===== src/rtl/softmax_normalize_16_pkg.sv =====
`default_nettype none
// ============================================================================
// Module   : softmax_normalize_16_pkg
// Brief    : Shared sizes and FSM state encoding for the softmax normalize stage.
// Revision : 1.0
// ============================================================================
package softmax_normalize_16_pkg;

    localparam int SOFTMAX_DATA_SIZE  = 16;
    localparam int SOFTMAX_SUM_SIZE   = 20;
    localparam int SOFTMAX_NUM_INPUTS = 10;

    typedef enum logic [2:0] {
        ST_COLLECT = 3'd0,
        ST_LOAD    = 3'd1,
        ST_ITER    = 3'd2,
        ST_EMIT    = 3'd3,
        ST_FINISH  = 3'd4
    } softmax_state_t;

    // Width of a counter that must be able to hold the value n itself.
    function automatic int cnt_width(input int n);
        return $clog2(n + 1);
    endfunction

endpackage
`default_nettype wire


===== src/rtl/softmax_restoring_divider.sv =====
`default_nettype none
// ============================================================================
// Module   : softmax_restoring_divider
// Brief    : Bit-serial restoring divider producing a 0.DATA_SIZE fraction.
// Revision : 1.0
// ============================================================================
module softmax_restoring_divider
    import softmax_normalize_16_pkg::*;
#(
    parameter int DATA_SIZE = SOFTMAX_DATA_SIZE,
    parameter int SUM_SIZE  = SOFTMAX_SUM_SIZE
) (
    input  logic                 clock_i,
    input  logic                 reset_i,
    input  logic                 i_start,
    input  logic [DATA_SIZE-1:0] i_dividend,
    input  logic [SUM_SIZE-1:0]  i_divisor,
    output logic                 o_busy,
    output logic                 o_done,
    output logic [DATA_SIZE-1:0] o_quotient
);

    localparam int c_iter_w = $clog2(DATA_SIZE);
    localparam logic [c_iter_w-1:0] c_last = c_iter_w'(DATA_SIZE - 1);

    // One spare bit so the doubled remainder never loses its MSB.
    logic [SUM_SIZE:0]    r_rem;
    logic [SUM_SIZE-1:0]  r_div;
    logic [DATA_SIZE-1:0] r_quo;
    logic [c_iter_w-1:0]  r_cnt;
    logic                 r_busy;
    logic                 r_zero;
    logic                 r_sat;

    logic [SUM_SIZE:0]    w_rem_sh;
    logic [SUM_SIZE:0]    w_div_ext;
    logic                 w_ge;

    assign w_rem_sh  = r_rem << 1;
    assign w_div_ext = {1'b0, r_div};
    assign w_ge      = (w_rem_sh >= w_div_ext);

    always_ff @(posedge clock_i) begin
        if (reset_i) begin
            r_rem  <= '0;
            r_div  <= '0;
            r_quo  <= '0;
            r_cnt  <= '0;
            r_busy <= 1'b0;
            r_zero <= 1'b0;
            r_sat  <= 1'b0;
        end else if (i_start) begin
            r_rem  <= (SUM_SIZE + 1)'(i_dividend);
            r_div  <= i_divisor;
            r_quo  <= '0;
            r_cnt  <= '0;
            r_busy <= 1'b1;
            r_zero <= (i_divisor == '0);
            r_sat  <= (SUM_SIZE'(i_dividend) == i_divisor);
        end else if (r_busy) begin
            r_rem <= w_ge ? (w_rem_sh - w_div_ext) : w_rem_sh;
            r_quo <= {r_quo[DATA_SIZE-2:0], w_ge};
            r_cnt <= r_cnt + c_iter_w'(1);
            if (r_cnt == c_last) begin
                r_busy <= 1'b0;
            end
        end
    end

    // Done flags the cycle of the final iteration; the quotient is settled next cycle.
    assign o_busy     = r_busy;
    assign o_done     = r_busy && (r_cnt == c_last);
    // An empty sum wins over saturation, since 0 == 0 would otherwise read as a full share.
    assign o_quotient = r_zero ? '0 :
                        r_sat  ? '1 : r_quo;

endmodule
`default_nettype wire


===== src/rtl/softmax_normalize_16.sv =====
`default_nettype none
// ============================================================================
// Module   : softmax_normalize_16
// Brief    : Buffers one frame of exp values, then emits each divided by the frame sum.
// Revision : 1.0
// ============================================================================
module softmax_normalize_16
    import softmax_normalize_16_pkg::*;
#(
    parameter int DATA_SIZE  = SOFTMAX_DATA_SIZE,
    parameter int NUM_INPUTS = SOFTMAX_NUM_INPUTS,
    parameter int SUM_SIZE   = SOFTMAX_SUM_SIZE
) (
    input  logic                 clock_i,
    input  logic                 reset_i,
    input  logic [DATA_SIZE-1:0] exp_data_i,
    input  logic                 exp_data_valid_i,
    input  logic                 exp_done_i,
    output logic [DATA_SIZE-1:0] softmax_data_o,
    output logic                 softmax_data_valid_o,
    output logic                 softmax_done_o,
    output logic                 overflow_o
);

    localparam int c_cnt_w = cnt_width(NUM_INPUTS);
    localparam logic [c_cnt_w-1:0] c_num = c_cnt_w'(NUM_INPUTS);

    softmax_state_t r_state;
    softmax_state_t w_next;

    logic [DATA_SIZE-1:0] r_buf [NUM_INPUTS];
    logic [c_cnt_w-1:0]   r_wr_cnt;
    logic [c_cnt_w-1:0]   r_rd_ptr;
    logic [SUM_SIZE-1:0]  r_sum;
    logic [DATA_SIZE-1:0] r_data;
    logic                 r_valid;
    logic                 r_done;
    logic                 r_ovf;

    logic                 w_collect;
    logic                 w_accept;
    logic                 w_drop;
    logic [c_cnt_w-1:0]   w_rd_ptr_nxt;
    logic                 w_div_start;
    logic                 w_div_busy;
    logic                 w_div_done;
    logic [DATA_SIZE-1:0] w_div_quotient;

    assign w_collect    = (r_state == ST_COLLECT);
    assign w_accept     = w_collect && exp_data_valid_i && (r_wr_cnt < c_num);
    assign w_drop       = w_collect && exp_data_valid_i && (r_wr_cnt == c_num);
    assign w_rd_ptr_nxt = r_rd_ptr + c_cnt_w'(1);
    assign w_div_start  = (r_state == ST_LOAD);

    softmax_restoring_divider #(
        .DATA_SIZE (DATA_SIZE),
        .SUM_SIZE  (SUM_SIZE)
    ) u_divider (
        .clock_i    (clock_i),
        .reset_i    (reset_i),
        .i_start    (w_div_start),
        .i_dividend (r_buf[r_rd_ptr]),
        .i_divisor  (r_sum),
        .o_busy     (w_div_busy),
        .o_done     (w_div_done),
        .o_quotient (w_div_quotient)
    );

    always_comb begin
        w_next = r_state;
        unique case (r_state)
            ST_COLLECT: begin
                // A datum arriving alongside done still belongs to this frame.
                if (exp_done_i) begin
                    w_next = ((r_wr_cnt != '0) || w_accept) ? ST_LOAD : ST_FINISH;
                end
            end
            ST_LOAD:   w_next = ST_ITER;
            ST_ITER: begin
                if (w_div_done || !w_div_busy) begin
                    w_next = ST_EMIT;
                end
            end
            ST_EMIT:   w_next = (w_rd_ptr_nxt == r_wr_cnt) ? ST_FINISH : ST_LOAD;
            ST_FINISH: w_next = ST_FINISH;
            default:   w_next = ST_COLLECT;
        endcase
    end

    always_ff @(posedge clock_i) begin
        if (reset_i) begin
            r_state  <= ST_COLLECT;
            r_wr_cnt <= '0;
            r_rd_ptr <= '0;
            r_sum    <= '0;
            r_data   <= '0;
            r_valid  <= 1'b0;
            r_done   <= 1'b0;
            r_ovf    <= 1'b0;
        end else begin
            r_state <= w_next;
            r_valid <= 1'b0;
            if (w_accept) begin
                r_sum    <= r_sum + SUM_SIZE'(exp_data_i);
                r_wr_cnt <= r_wr_cnt + c_cnt_w'(1);
            end
            if (w_drop) begin
                r_ovf <= 1'b1;
            end
            if (r_state == ST_EMIT) begin
                r_data   <= w_div_quotient;
                r_valid  <= 1'b1;
                r_rd_ptr <= w_rd_ptr_nxt;
            end
            if (r_state == ST_FINISH) begin
                r_done <= 1'b1;
            end
        end
    end

    // Frame storage needs no reset: entries are only read after being written.
    always_ff @(posedge clock_i) begin
        if (w_accept) begin
            r_buf[r_wr_cnt] <= exp_data_i;
        end
    end

    assign softmax_data_o       = r_data;
    assign softmax_data_valid_o = r_valid;
    assign softmax_done_o       = r_done;
    assign overflow_o           = r_ovf;

endmodule
`default_nettype wire

===== config.mk =====
export PLATFORM = asap7
export DESIGN_NAME = softmax_normalize_16
export DESIGN_NICKNAME = d
export VERILOG_FILES = /design/src/rtl/softmax_normalize_16_pkg.sv /design/src/rtl/softmax_restoring_divider.sv /design/src/rtl/softmax_normalize_16.sv
export SDC_FILE = /design/constraint.sdc
export NUM_CORES = 1
export LEC_CHECK = 0
export ABC_CLOCK_PERIOD_IN_PS = 510
export BUFFER_PORTS_ARGS = -buffer_cell BUFx2_ASAP7_75t_R
export CORE_MARGIN = 2
export CORE_UTILIZATION = 61
export CORNER = BC
export DETAILED_ROUTE_END_ITERATION = 12
export GPL_TIMING_DRIVEN = 0
export HOLD_SLACK_MARGIN = 12.0
export PLACE_DENSITY = 0.8
export SLEW_MARGIN = 20
export SYNTH_ARGS = -nofsm -noshare
export SYNTH_HDL_FRONTEND = slang
export SYNTH_SLANG_ARGS = --single-unit
export TNS_END_PERCENT = 5

===== constraint.sdc =====
# times in ps, capacitances in fF
create_clock -name clock_i -period 510 [get_ports clock_i]
set_input_delay 25.5 -clock clock_i [delete_from_list [all_inputs] [get_ports clock_i]]
set_output_delay 25.5 -clock clock_i [all_outputs]
set_load 0.5 [all_outputs]

==> tab_implementation.tex, run 1 <==
\begin{tabular}{lr}
\hline
Metric & Value \\
\hline
\multicolumn{2}{l}{\textbf{Place}} \\
Worst setup slack after placement & $\sim$190 ps \\
Placed Area & 221 um2 \\
Buffers on Ports & 34 \\
Number of cells after detailed placement & approximately 1,900 \\
Routability congestion estimate & 0.594 \\
Half-perimeter wire length of the detailed placement result & 3.33 mm \\
\multicolumn{2}{l}{\textbf{Synth}} \\
Simple-gate share of the synthesized area & 23.1\% \\
FF+latch count, synth & 277 \\
Mapped Nets & about 1,700 \\
Share of the synthesized area in compound gates (AO/OA/AOI/OAI) & 22.9\% \\
Total standard cell area after synthesis & 214 um2 \\
Total number of yosys warnings & 1 \\
Average footprint of a synthesized cell & around 0.12 um2 \\
Part of the Yosys area used for sequential elements & a little under two fifths \\
Primary FF master, synth & DFFHQNx1 \\
Most frequent cell after synthesis & DFFHQNx1 \\
Distinct cells, synth & 39 \\
Area share of the largest cell type after synthesis & a little under two fifths \\
Dominant combinational cell family by area after synthesis & simple AND/OR/NAND/NOR gates \\
Async S/R FF share, synth & 0\% \\
Mapped Cells & 1,722 \\
Post-synthesis adder-cell area fraction & 1.41\% \\
Synth cell count leaders & DFFHQNx1, AO21x1, INVx1 \\
XOR/XNOR share of the synthesized area & between 6 and 7\% \\
Most area-hungry cell type in the Yosys netlist & DFFHQNx1 \\
Cell types occupying the most area after synthesis & DFFHQNx1, AO21x1, NOR2x1 \\
\multicolumn{2}{l}{\textbf{Clock tree}} \\
Sinks on Clock Net & 277 \\
Buffer levels on the longest clock path & 3 \\
Clock tree from TritonCTS & built \\
Clock insertion delay at the later pin of the skew report & between 70 and 80 ps \\
CTS clk-pin slew, worst paths & roughly 12 ps \\
CTS H-Tree Depth & 2 \\
Post-cts resize count & 0 \\
Inserted Clock Buffers & 34 \\
Clock Tree Root & BUFx4 \\
\multicolumn{2}{l}{\textbf{Timing}} \\
Final worst setup slack & 196 ps \\
Final critical-path share of the clock period & between 60\% and 70\% \\
Summed negative setup slack over all endpoints & 0 ps \\
Achievable clock frequency & 3180 MHz \\
Headroom to the max-slew limit & 81.0\% \\
Endpoints failing setup & 0 \\
Count of endpoints failing hold in the final timing report & 0 \\
Min Clock Period, post-route & 314 ps \\
Transition time at the pin with the least slew margin & 60.9 ps \\
Max-slew violation count & 0 \\
Setup repair after global routing missed its margin & false \\
Worst setup skew after layout & 5.59 ps \\
\multicolumn{2}{l}{\textbf{Critical path}} \\
Cells on worst reg2reg path & 11 \\
Library cell contributing the largest single delay on the critical path & DFFHQNx1 \\
Setup CP Type & register to register \\
Worst-path cell chain & BUFx4f -> BUFx4f -> BUFx3 -> INVx2 -> BUFx3 -> AOI21x1 -> AO21x1 -> XOR2x2 -> AND4x1 -> AND5x1 -> AO32x1 \\
CP peak stage delay & approximately 39 ps \\
Arr. time, crit path & roughly 370 ps \\
Type of destination of the critical path & register \\
CP startpoint kind & register \\
Worst path required time & 569 ps \\
Critical path fanouts, max & 10 \\
\multicolumn{2}{l}{\textbf{Cells and area}} \\
Final antenna diode count & 0 \\
Final instance area & 232 um2 \\
Final instance count without filler cells & 1,989 \\
Layout overhead on the synthesized area & 8.18\% \\
Number of nets in the final layout & 1,853 \\
Share of cells above drive strength 1 & 31.6\% \\
Sequential standard cell area & approximately 80 um2 \\
Area of the multi-input gates & around 120 um2 \\
Share of the core filled with cells in the final layout & 67.6\% \\
Filler instances & 1,842 \\
\multicolumn{2}{l}{\textbf{Power}} \\
Leakage power of the design & 0.159 uW \\
Total power density per cell area & 21,100 nW/um2 \\
Max IR drop VDD & around 8400 uV \\
\multicolumn{2}{l}{\textbf{Floorplan}} \\
I/O pin total & 39 \\
Number of rows in the core area & 68 \\
Die area & 517 um2 \\
DIE HEIGHT & roughly 23 um \\
Die W & between 20 and 25 um \\
Initial standard-cell utilization of the core & between 60\% and 70\% \\
Floorplan core area & 343 um2 \\
\multicolumn{2}{l}{\textbf{Global route}} \\
Maximum number of pins on one net before global-route repair & 12 \\
Remaining global-route overflow & 0 \\
M2 Resource Use GR & between 20 and 25\% \\
Via count of the first global-routing pass & 13,700 \\
Overall fraction of global-route tracks in use & 10.0\% \\
GR Layer Usage M4 & under 10\% \\
Wire length of the first global-routing pass & 6.85 mm \\
M3 Track Usage GR & 22.5\% \\
Most crowded layer after global routing & M3 \\
\multicolumn{2}{l}{\textbf{Detailed routing}} \\
Overall routed net length & 4.38 mm \\
Initial detailed-routing violation count & 309 \\
Routed vias & 15,000 \\
Vias per Instance & 7.53 \\
Number of design rule violations left after detail routing & 0 \\
Number of antenna-violating nets in the routed design & 0 \\
Detailed-route wire length per cell & 2.20 um \\
Pre-Repair DR Iteration Count & 4 \\
\multicolumn{2}{l}{\textbf{Outcome}} \\
Result of the run & finished, final reports clean \\
\multicolumn{2}{l}{\textbf{Hold path}} \\
Hold/Removal Path Class & primary input to register \\
Hold Path Stages & 5 \\
\multicolumn{2}{l}{\textbf{Run}} \\
Max\_cap viols & 0 \\
\hline
\end{tabular}
[sequential cells by signal, indices dropped and copies added, names as in the netlist, named ones only]
| register | count |
|---|---|
| u_divider.r_zero | 1 |
| u_divider.r_sat | 1 |
| u_divider.r_div | 20 |
| u_divider.o_busy | 1 |
| r_state | 3 |
| u_divider.r_rem | 20 |
| softmax_data_o | 16 |
| r_rd_ptr | 4 |
| u_divider.r_cnt | 4 |
| r_wr_cnt | 4 |
| r_buf | 160 |
| u_divider.r_quo | 16 |
| softmax_done_o | 1 |
| r_sum | 20 |
| softmax_data_valid_o | 1 |
| overflow_o | 1 |
[final timing paths]
check,slack [ps],startpoint,endpoint
max,196,register,u_divider.r_sat
min,16,exp_data_i[7],r_sum[7]
max reg2reg,196,register,u_divider.r_sat
min reg2reg,35,softmax_data_o[0],softmax_data_o[0]
[through the flow]
step,hold slack (ps),power [uW]
3_5_place_dp,35.0,4200
2_1_floorplan,29.1,3940
3_3_place_gp,34.7,4180
6_report,15.6,4900
4_1_cts,12.4,4890
5_1_grt,12.8,5040
[layer usage]
layer  part of all wire [%]  wire, um  up-vias
M7                        0         0        -
M6                        0         0        0
M5                      2.4       106        0
M4                      8.8       386       88
M3                       52      2290      755
M2                       36      1590     8175
M1                        -         -     5969
[report_power, final]
group          switching [uW]  leakage, uW  internal (uW)  total [uW]
Clock                     297      0.00688            390         687
Sequential                199       0.0407           1250        1440
Combinational            1240        0.111           1530        2770
Total                    1730        0.159           3170        4900
[critical path, delay by kind of cell (launching register included)]
kind | cells | cell delay (ps)
compound gates | 3 | 54
xor+xnor | 1 | 28
buf+inv | 5 | 118
flops | 1 | 39
simple gates | 2 | 54
[what timing repair did]
item | 4_1_cts | 5_1_grt
endpoints found under the setup margin | 0 | 0
hold endpoints to repair | 187 | 0
hold buffers | 39 | 0
setup buffers | 0 | 0
[cell type report]
type | instances | share of cell area (%)
multi-input cells | 1138 | 50.0
flip-flops and latches | 277 | 34.8
plain buffers | 132 | 4.28
clock buffers | 55 | 3.45
inverters | 175 | 3.32
repair buffers | 73 | 2.29
well taps | 136 | 1.71
clock inverters | 3 | 0.113
[cells in the final DEF (no fill, tap or decap), types with 3 or more instances in the layout]
master	instances
AND2x2	65
XNOR2x2	66
INVx2	3
INVx1	172
DFFHQNx1	277
BUFx3	7
BUFx2	207
NOR2x1	167
XOR2x2	13
AO32x1	19
BUFx4f	6
OA21x2	19
OA211x2	121
AO22x1	6
XNOR2x1	9
NAND2x1	132
OR3x1	61
AO221x1	3
OR2x2	5
MAJx2	20
BUFx12	4
AND5x1	5
AND2x4	6
AOI211x1	6
AND4x1	15
AO21x1	237
AND3x1	86
BUFx4	5
OAI21x1	35
NAND3x1	4
OR4x1	6
AOI21x1	23
BUFx8	30
[cells by family after synthesis]
| kind of cell | count (synthesis) |
|---|---|
| compound gates | 475 |
| xor+xnor | 88 |
| fa+ha+maj | 22 |
| buf+inv | 307 |
| flops | 277 |
| simple gates | 553 |
No activity file was read; power rests on OpenSTA's default activity.
==> inputs of run 2 (changes only) <==
- ABC_CLOCK_PERIOD_IN_PS: 510 -> 326
- clock period: 510 -> 326 ps (I/O delays scaled with it)
==> run 2 against run 1 <==
Net effect: design area increased by 0.41%; clock power increased by 56%; core utilization increased by 0.28 points; combinational power increased by 57%; worst hold slack improved by 0.75 ps; critical endpoint unchanged.
==> tab_implementation.tex, run 2 (synthesis results as in run 1) <==
\begin{tabular}{lr}
\hline
Metric & Value \\
\hline
\multicolumn{2}{l}{\textbf{Clock tree}} \\
Clock insertion delay at the later pin of the skew report & just over 70 ps \\
Buffer levels on the longest clock path & 3 \\
CTS clk-pin slew, worst paths & 12 ps \\
Clock Tree Root & BUFx4 \\
CTS H-Tree Depth & 2 \\
Clock tree from TritonCTS & built \\
Inserted Clock Buffers & 34 \\
Sinks on Clock Net & roughly 280 \\
\# Post-CTS Setup Buffers & 0 \\
\multicolumn{2}{l}{\textbf{Floorplan}} \\
Die W & 22.7 um \\
Floorplan core area & about 340 um2 \\
Die area & just over 500 um2 \\
DIE HEIGHT & 22.7 um \\
Number of rows in the core area & 68 \\
Initial standard-cell utilization of the core & 62.5\% \\
I/O pin total & 39 \\
\multicolumn{2}{l}{\textbf{Power}} \\
Pint & a little under 5000 uW \\
Reg power frac & 29.4\% \\
Max IR drop VDD & 13,200 uV \\
Leakage power of the design & 0.159 uW \\
Total power density per cell area & 33,000 nW/um2 \\
Switching part of the total power & 35.4\% \\
Total chip power & 7680 uW \\
Clock group share of total power & 14.0\% \\
Comb power frac & 56.6\% \\
Switching Power & 2710 uW \\
\multicolumn{2}{l}{\textbf{Detailed routing}} \\
Overall routed net length & 4.41 mm \\
M4 wire len & 404 um \\
Vias per Instance & 7.55 \\
Routed vias & 15,100 \\
Detail Route M3 WL & between 2 and 2.5 mm \\
Number of antenna-violating nets in the routed design & 0 \\
M2 routed wirelength after detailed routing & 1.58 mm \\
Detailed-route wire length per cell & 2.20 um \\
Pre-Repair DR Iteration Count & 4 \\
Number of design rule violations left after detail routing & 0 \\
Initial detailed-routing violation count & 366 \\
\multicolumn{2}{l}{\textbf{Critical path}} \\
CP peak stage delay & 39 ps \\
Combined buffer and inverter count along the critical path & 5 \\
Worst-path cell chain & BUFx4f -> BUFx4f -> BUFx3 -> INVx2 -> BUFx3 -> AOI21x1 -> AO21x1 -> XOR2x2 -> AND4x1 -> AND5x1 -> AO32x1 \\
Critical path fanouts, max & 10 \\
Setup CP Type & register to register \\
Worst path required time & about 390 ps \\
Library cell contributing the largest single delay on the critical path & DFFHQNx1 \\
Arr. time, crit path & 374 ps \\
Type of destination of the critical path & register \\
Internal reg-to-reg setup slack & $\sim$12 ps \\
Crit-path leading delay family & buffers and inverters \\
CP startpoint kind & register \\
\multicolumn{2}{l}{\textbf{Timing}} \\
Max-slew violation count & 0 \\
Achievable clock frequency & $\sim$3200 MHz \\
Setup repair after global routing missed its margin & false \\
Final critical-path share of the clock period & a little over nine tenths \\
Summed negative setup slack over all endpoints & 0 ps \\
Worst setup skew after layout & 5.46 ps \\
Min Clock Period, post-route & 314 ps \\
Headroom to the max-slew limit & 80.6\% \\
Count of endpoints failing hold in the final timing report & 0 \\
Worst hold slack across all endpoints & 16.3 ps \\
Endpoints failing setup & 0 \\
Transition time at the pin with the least slew margin & 62.0 ps \\
\multicolumn{2}{l}{\textbf{Place}} \\
Half-perimeter wire length of the detailed placement result & 3.33 mm \\
Routability congestion estimate & 0.594 \\
Placed Area & 221 um2 \\
Buffers on Ports & 34 \\
\multicolumn{2}{l}{\textbf{Cells and area}} \\
Final antenna diode count & 0 \\
Final instance area & between 200 and 250 um2 \\
Commonest non-fill, non-tap cells in the layout & DFFHQNx1, AO21x1, BUFx2 \\
Number of nets in the final layout & about 1,900 \\
Commonest non-fill, non-tap cell in the layout & DFFHQNx1 \\
Share of cells above drive strength 1 & around a third \\
Flip-flop count of the largest register, all copies and words added & 160 \\
Largest register by flop count & r\_buf \\
Filler instances & between 1,500 and 2,000 \\
Layout overhead on the synthesized area & 8.62\% \\
\multicolumn{2}{l}{\textbf{Run}} \\
Max\_cap viols & 0 \\
\multicolumn{2}{l}{\textbf{Global route}} \\
Overall fraction of global-route tracks in use & between 10\% and 20\% \\
Wire length of the first global-routing pass & about 6.9 mm \\
Via count of the first global-routing pass & 13,700 \\
Maximum number of pins on one net before global-route repair & 12 \\
Remaining global-route overflow & 0 \\
\multicolumn{2}{l}{\textbf{Outcome}} \\
Result of the run & finished, final reports clean \\
\multicolumn{2}{l}{\textbf{Hold path}} \\
Hold/Removal Path Class & primary input to register \\
\hline
\end{tabular}
-- run 2: cell type report --
class	instances	area, um2	share of cell area, %
Clock buffer	55	7.99	3.43
Multi-Input combinational cell	1138	116	49.8
Sequential cell	277	80.8	34.7
Clock inverter	3	0.262	0.113
Tap cell	136	3.97	1.70
Buffer	132	9.93	4.26
Timing Repair Buffer	86	6.27	2.69
Inverter	175	7.70	3.31
-- run 2: power groups by stage --
| stage | clock network [uW] | registers (uW) | logic [uW] |
|---|---|---|---|
| after CTS | 1080 | 2260 | 4320 |
| after global placement | 0 | 2290 | 4240 |
| after floorplan | 0 | 2270 | 3880 |
| final | 1070 | 2260 | 4340 |
| after global routing | 1120 | 2280 | 4500 |
| after detailed placement | 0 | 2300 | 4270 |
-- run 2: metal layers --
| metal | vias to the layer above | track usage, % | share of wire, % |
|---|---|---|---|
| M1 | 5997 | - | - |
| M2 | 8253 | 22.0 | 36 |
| M3 | 786 | 22.7 | 53 |
| M4 | 89 | 1.99 | 9.2 |
| M5 | 0 | 1.82 | 2.5 |
| M6 | 0 | 0 | 0 |
| M7 | - | 0 | 0 |
-- run 2: stage by stage --
stage / util, % / setup slack (ps) / cells
6_report: 67.9 / 12.0 / 2002
3_5_place_dp: 64.4 / 13.4 / 1892
4_1_cts: 67.9 / 15.7 / 2002
5_1_grt: 67.9 / 3.61 / 2002
3_3_place_gp: 64.4 / 14.1 / 1892
2_1_floorplan: - / 35.9 / 1722
-- run 2: path summary, 6_finish.rpt --
check                    start                 to  cells after the start
max reg2reg           register    u_divider.r_sat                     11
min reg2reg  softmax_data_o[0]  softmax_data_o[0]                      1
min             exp_data_i[10]          r_sum[10]                      6
max                   register    u_divider.r_sat                     11
-- run 2: worst reg2reg max path, stage by stage (launching register included) --
cell and delay (ps):
DFFHQNx1 39, BUFx4f 20, BUFx4f 26, BUFx3 32
INVx2 21, BUFx3 29, AOI21x1 14, AO21x1 21
XOR2x2 29, AND4x1 22, AND5x1 32, AO32x1 20
-- run 2: repair_timing --
item | 4_1_cts | 5_1_grt
hold buffers | 52 | 0
resized for setup | 0 | 0
hold endpoints to repair | 190 | 0
==> inputs of run 3 (changes only) <==
- CORE_UTILIZATION: 61 -> 58
- MAX_ROUTING_LAYER: unset -> M5
- PLACE_DENSITY: 0.8 -> 0.77
==> run 3 against run 2 <==
Net effect: sequential share of layout area decreased by 0.19 points; clock skew increased by 2.8 ps; die area increased by 4.3%; design area increased by 0.55%; register-to-register slack about the same; clock-buffer cell count decreased by 1; critical path type unchanged; non-clock buffer count increased by 27; largest cell class unchanged; global-route usage increased by 2.7 points; combinational power about the same; largest power group unchanged.
==> tab_implementation.tex, run 3 (synthesis results as in run 1) <==
\begin{tabular}{lr}
\hline
Metric & Value \\
\hline
\multicolumn{2}{l}{\textbf{Cells and area}} \\
Share of cells above drive strength 1 & about 33\% \\
Commonest non-fill, non-tap cell in the layout & DFFHQNx1 \\
Largest register by flop count & r\_buf \\
Number of nets in the final layout & 1,890 \\
Flip-flop count of the largest register, all copies and words added & 160 \\
Final antenna diode count & 0 \\
Filler instances & 1,893 \\
Share of the core filled with cells in the final layout & 64.6\% \\
Commonest non-fill, non-tap cells in the layout & DFFHQNx1, BUFx2, AO21x1 \\
Layout overhead on the synthesized area & 9.22\% \\
\multicolumn{2}{l}{\textbf{Timing}} \\
Min Clock Period, post-route & about 310 ps \\
Summed negative setup slack over all endpoints & 0 ps \\
Headroom to the max-slew limit & 82.3\% \\
Final critical-path share of the clock period & a little over nine tenths \\
Transition time at the pin with the least slew margin & 56.6 ps \\
Count of endpoints failing hold in the final timing report & 0 \\
Endpoints failing setup & 0 \\
Setup repair after global routing missed its margin & false \\
Worst setup skew after layout & 8.22 ps \\
Max-slew violation count & 0 \\
Achievable clock frequency & 3180 MHz \\
\multicolumn{2}{l}{\textbf{Detailed routing}} \\
Routed vias & 15,100 \\
Detailed-route wire length per cell & 2.21 um \\
Initial detailed-routing violation count & 359 \\
Pre-Repair DR Iteration Count & 4 \\
Number of antenna-violating nets in the routed design & 0 \\
Overall routed net length & $\sim$4.5 mm \\
Vias per Instance & approximately 7.4 \\
Number of design rule violations left after detail routing & 0 \\
\multicolumn{2}{l}{\textbf{Hold path}} \\
Hold/Removal Path Class & primary input to register \\
Hold EP & r\_buf[9][0] \\
Origin of the worst min-delay path & exp\_data\_i[0] \\
Hold Path Stages & 7 \\
\multicolumn{2}{l}{\textbf{Clock tree}} \\
Clock Tree Root & BUFx4 \\
\# Post-CTS Setup Buffers & 0 \\
Clock insertion delay at the later pin of the skew report & 80 ps \\
Sinks on Clock Net & 277 \\
CTS clk-pin slew, worst paths & $\sim$13 ps \\
Buffer levels on the longest clock path & 3 \\
Inserted Clock Buffers & 31 \\
Clock tree from TritonCTS & built \\
CTS H-Tree Depth & 1 \\
\multicolumn{2}{l}{\textbf{Critical path}} \\
CP startpoint kind & register \\
Internal reg-to-reg setup slack & 11 ps \\
Type of destination of the critical path & register \\
Endpoint of the lowest-slack register-to-register path & u\_divider.r\_sat \\
Cells on worst reg2reg path & 11 \\
Critical path fanouts, max & 10 \\
Worst path required time & 392 ps \\
Setup CP Type & register to register \\
Arr. time, crit path & 381 ps \\
\multicolumn{2}{l}{\textbf{Floorplan}} \\
Initial standard-cell utilization of the core & roughly three fifths \\
Floorplan core area & 362 um2 \\
Die W & 23.2 um \\
I/O pin total & 39 \\
Die area & 539 um2 \\
Number of rows in the core area & 70 \\
DIE HEIGHT & around 23 um \\
\multicolumn{2}{l}{\textbf{Global route}} \\
Remaining global-route overflow & 0 \\
Via count of the first global-routing pass & roughly 14,000 \\
Most crowded layer after global routing & M3 \\
Wire length of the first global-routing pass & slightly above 7 mm \\
Overall fraction of global-route tracks in use & 12.8\% \\
GR Layer Usage M4 & 1.56\% \\
Maximum number of pins on one net before global-route repair & 17 \\
M2 Resource Use GR & 21.9\% \\
M3 Track Usage GR & 22.2\% \\
\multicolumn{2}{l}{\textbf{Outcome}} \\
Result of the run & finished, final reports clean \\
\multicolumn{2}{l}{\textbf{Place}} \\
Half-perimeter wire length of the detailed placement result & about 3.4 mm \\
Routability congestion estimate & 0.682 \\
Buffers on Ports & 34 \\
\multicolumn{2}{l}{\textbf{Power}} \\
Total power density per cell area & 32,600 nW/um2 \\
Max IR drop VDD & 13,600 uV \\
Leakage power of the design & between 0.15 and 0.2 uW \\
\multicolumn{2}{l}{\textbf{Run}} \\
Max\_cap viols & 0 \\
\hline
\end{tabular}
run 3: changes by cell type in the layout (fill, tap and decap cells not counted), moves of 2 or more:
cell	change
BUFx12	-3
BUFx2	+30
BUFx4	-2
BUFx4f	+4
BUFx8	-2
INVx3	-2
run 3: per-stage QoR:
step / area [um2] / setup WS [ps] / power (uW) / hold slack (ps) / cells
floorplan: 214 / 35.9 / 6160 / 19.9 / 1722
global placement: 221 / 14.1 / 6540 / 34.8 / 1896
detailed placement: 221 / 12.5 / 6590 / 34.9 / 1896
CTS: 234 / 11.8 / 7610 / 12.1 / 2030
global route: 234 / 1.71 / 7850 / 12.9 / 2030
finish: 234 / 11.1 / 7630 / 14.4 / 2030
run 3: worst max-delay path by stage:
stage                  startpoint                  to  slack, ps  cells after the start
6_report                 register     u_divider.r_sat         11                     11
5_1_grt                  register     u_divider.r_sat          2                     11
4_1_cts                  register     u_divider.r_sat         12                     11
3_5_place_dp   u_divider.r_div[4]  u_divider.r_rem[1]         12                     11
3_3_place_gp   u_divider.r_div[4]  u_divider.r_rem[1]         14                     11
2_1_floorplan            r_sum[0]           r_sum[19]         36                     12
run 3: where the power goes:
part | internal, uW | switching [uW] | total (uW)
logic | 2430 | 1950 | 4370
clock network | 542 | 455 | 997
registers | 1950 | 310 | 2260
total | 4910 | 2710 | 7630
run 3: layout make-up:
| class | count | area [um2] | area share [%] |
|---|---|---|---|
| buffer | 132 | 9.96 | 4.25 |
| clock buffer | 54 | 7.30 | 3.12 |
| clock inverter | 1 | 0.117 | 0.0498 |
| inverter | 175 | 7.70 | 3.29 |
| multi-input combinational | 1138 | 116 | 49.5 |
| sequential | 277 | 80.8 | 34.5 |
| tap | 140 | 4.08 | 1.74 |
| timing repair buffer | 113 | 8.24 | 3.52 |
run 3: layer usage:
metal / vias to the layer above / wire length [um] / part of all wire [%]
M1: 6041 / - / -
M2: 8255 / 1680 / 37
M3: 724 / 2350 / 52
M4: 94 / 345 / 7.7
M5: 0 / 112 / 2.5
M6: 0 / 0 / 0
M7: - / 0 / 0
run 3: critical path: stages, from the launching register on:
cell	delay, ps
DFFHQNx1	37
BUFx4f	20
BUFx3	24
BUFx2	27
OA211x2	27
OR3x1	21
AND3x1	15
AO21x1	22
XOR2x2	27
AND4x1	22
AND5x1	32
AO32x1	20
run 3: what timing repair did:
action / in CTS / in global routing
gates resized for setup: 0 / 1
setup endpoints to repair: 0 / 1
hold endpoints to repair: 194 / 0
hold buffers: 79 / 0
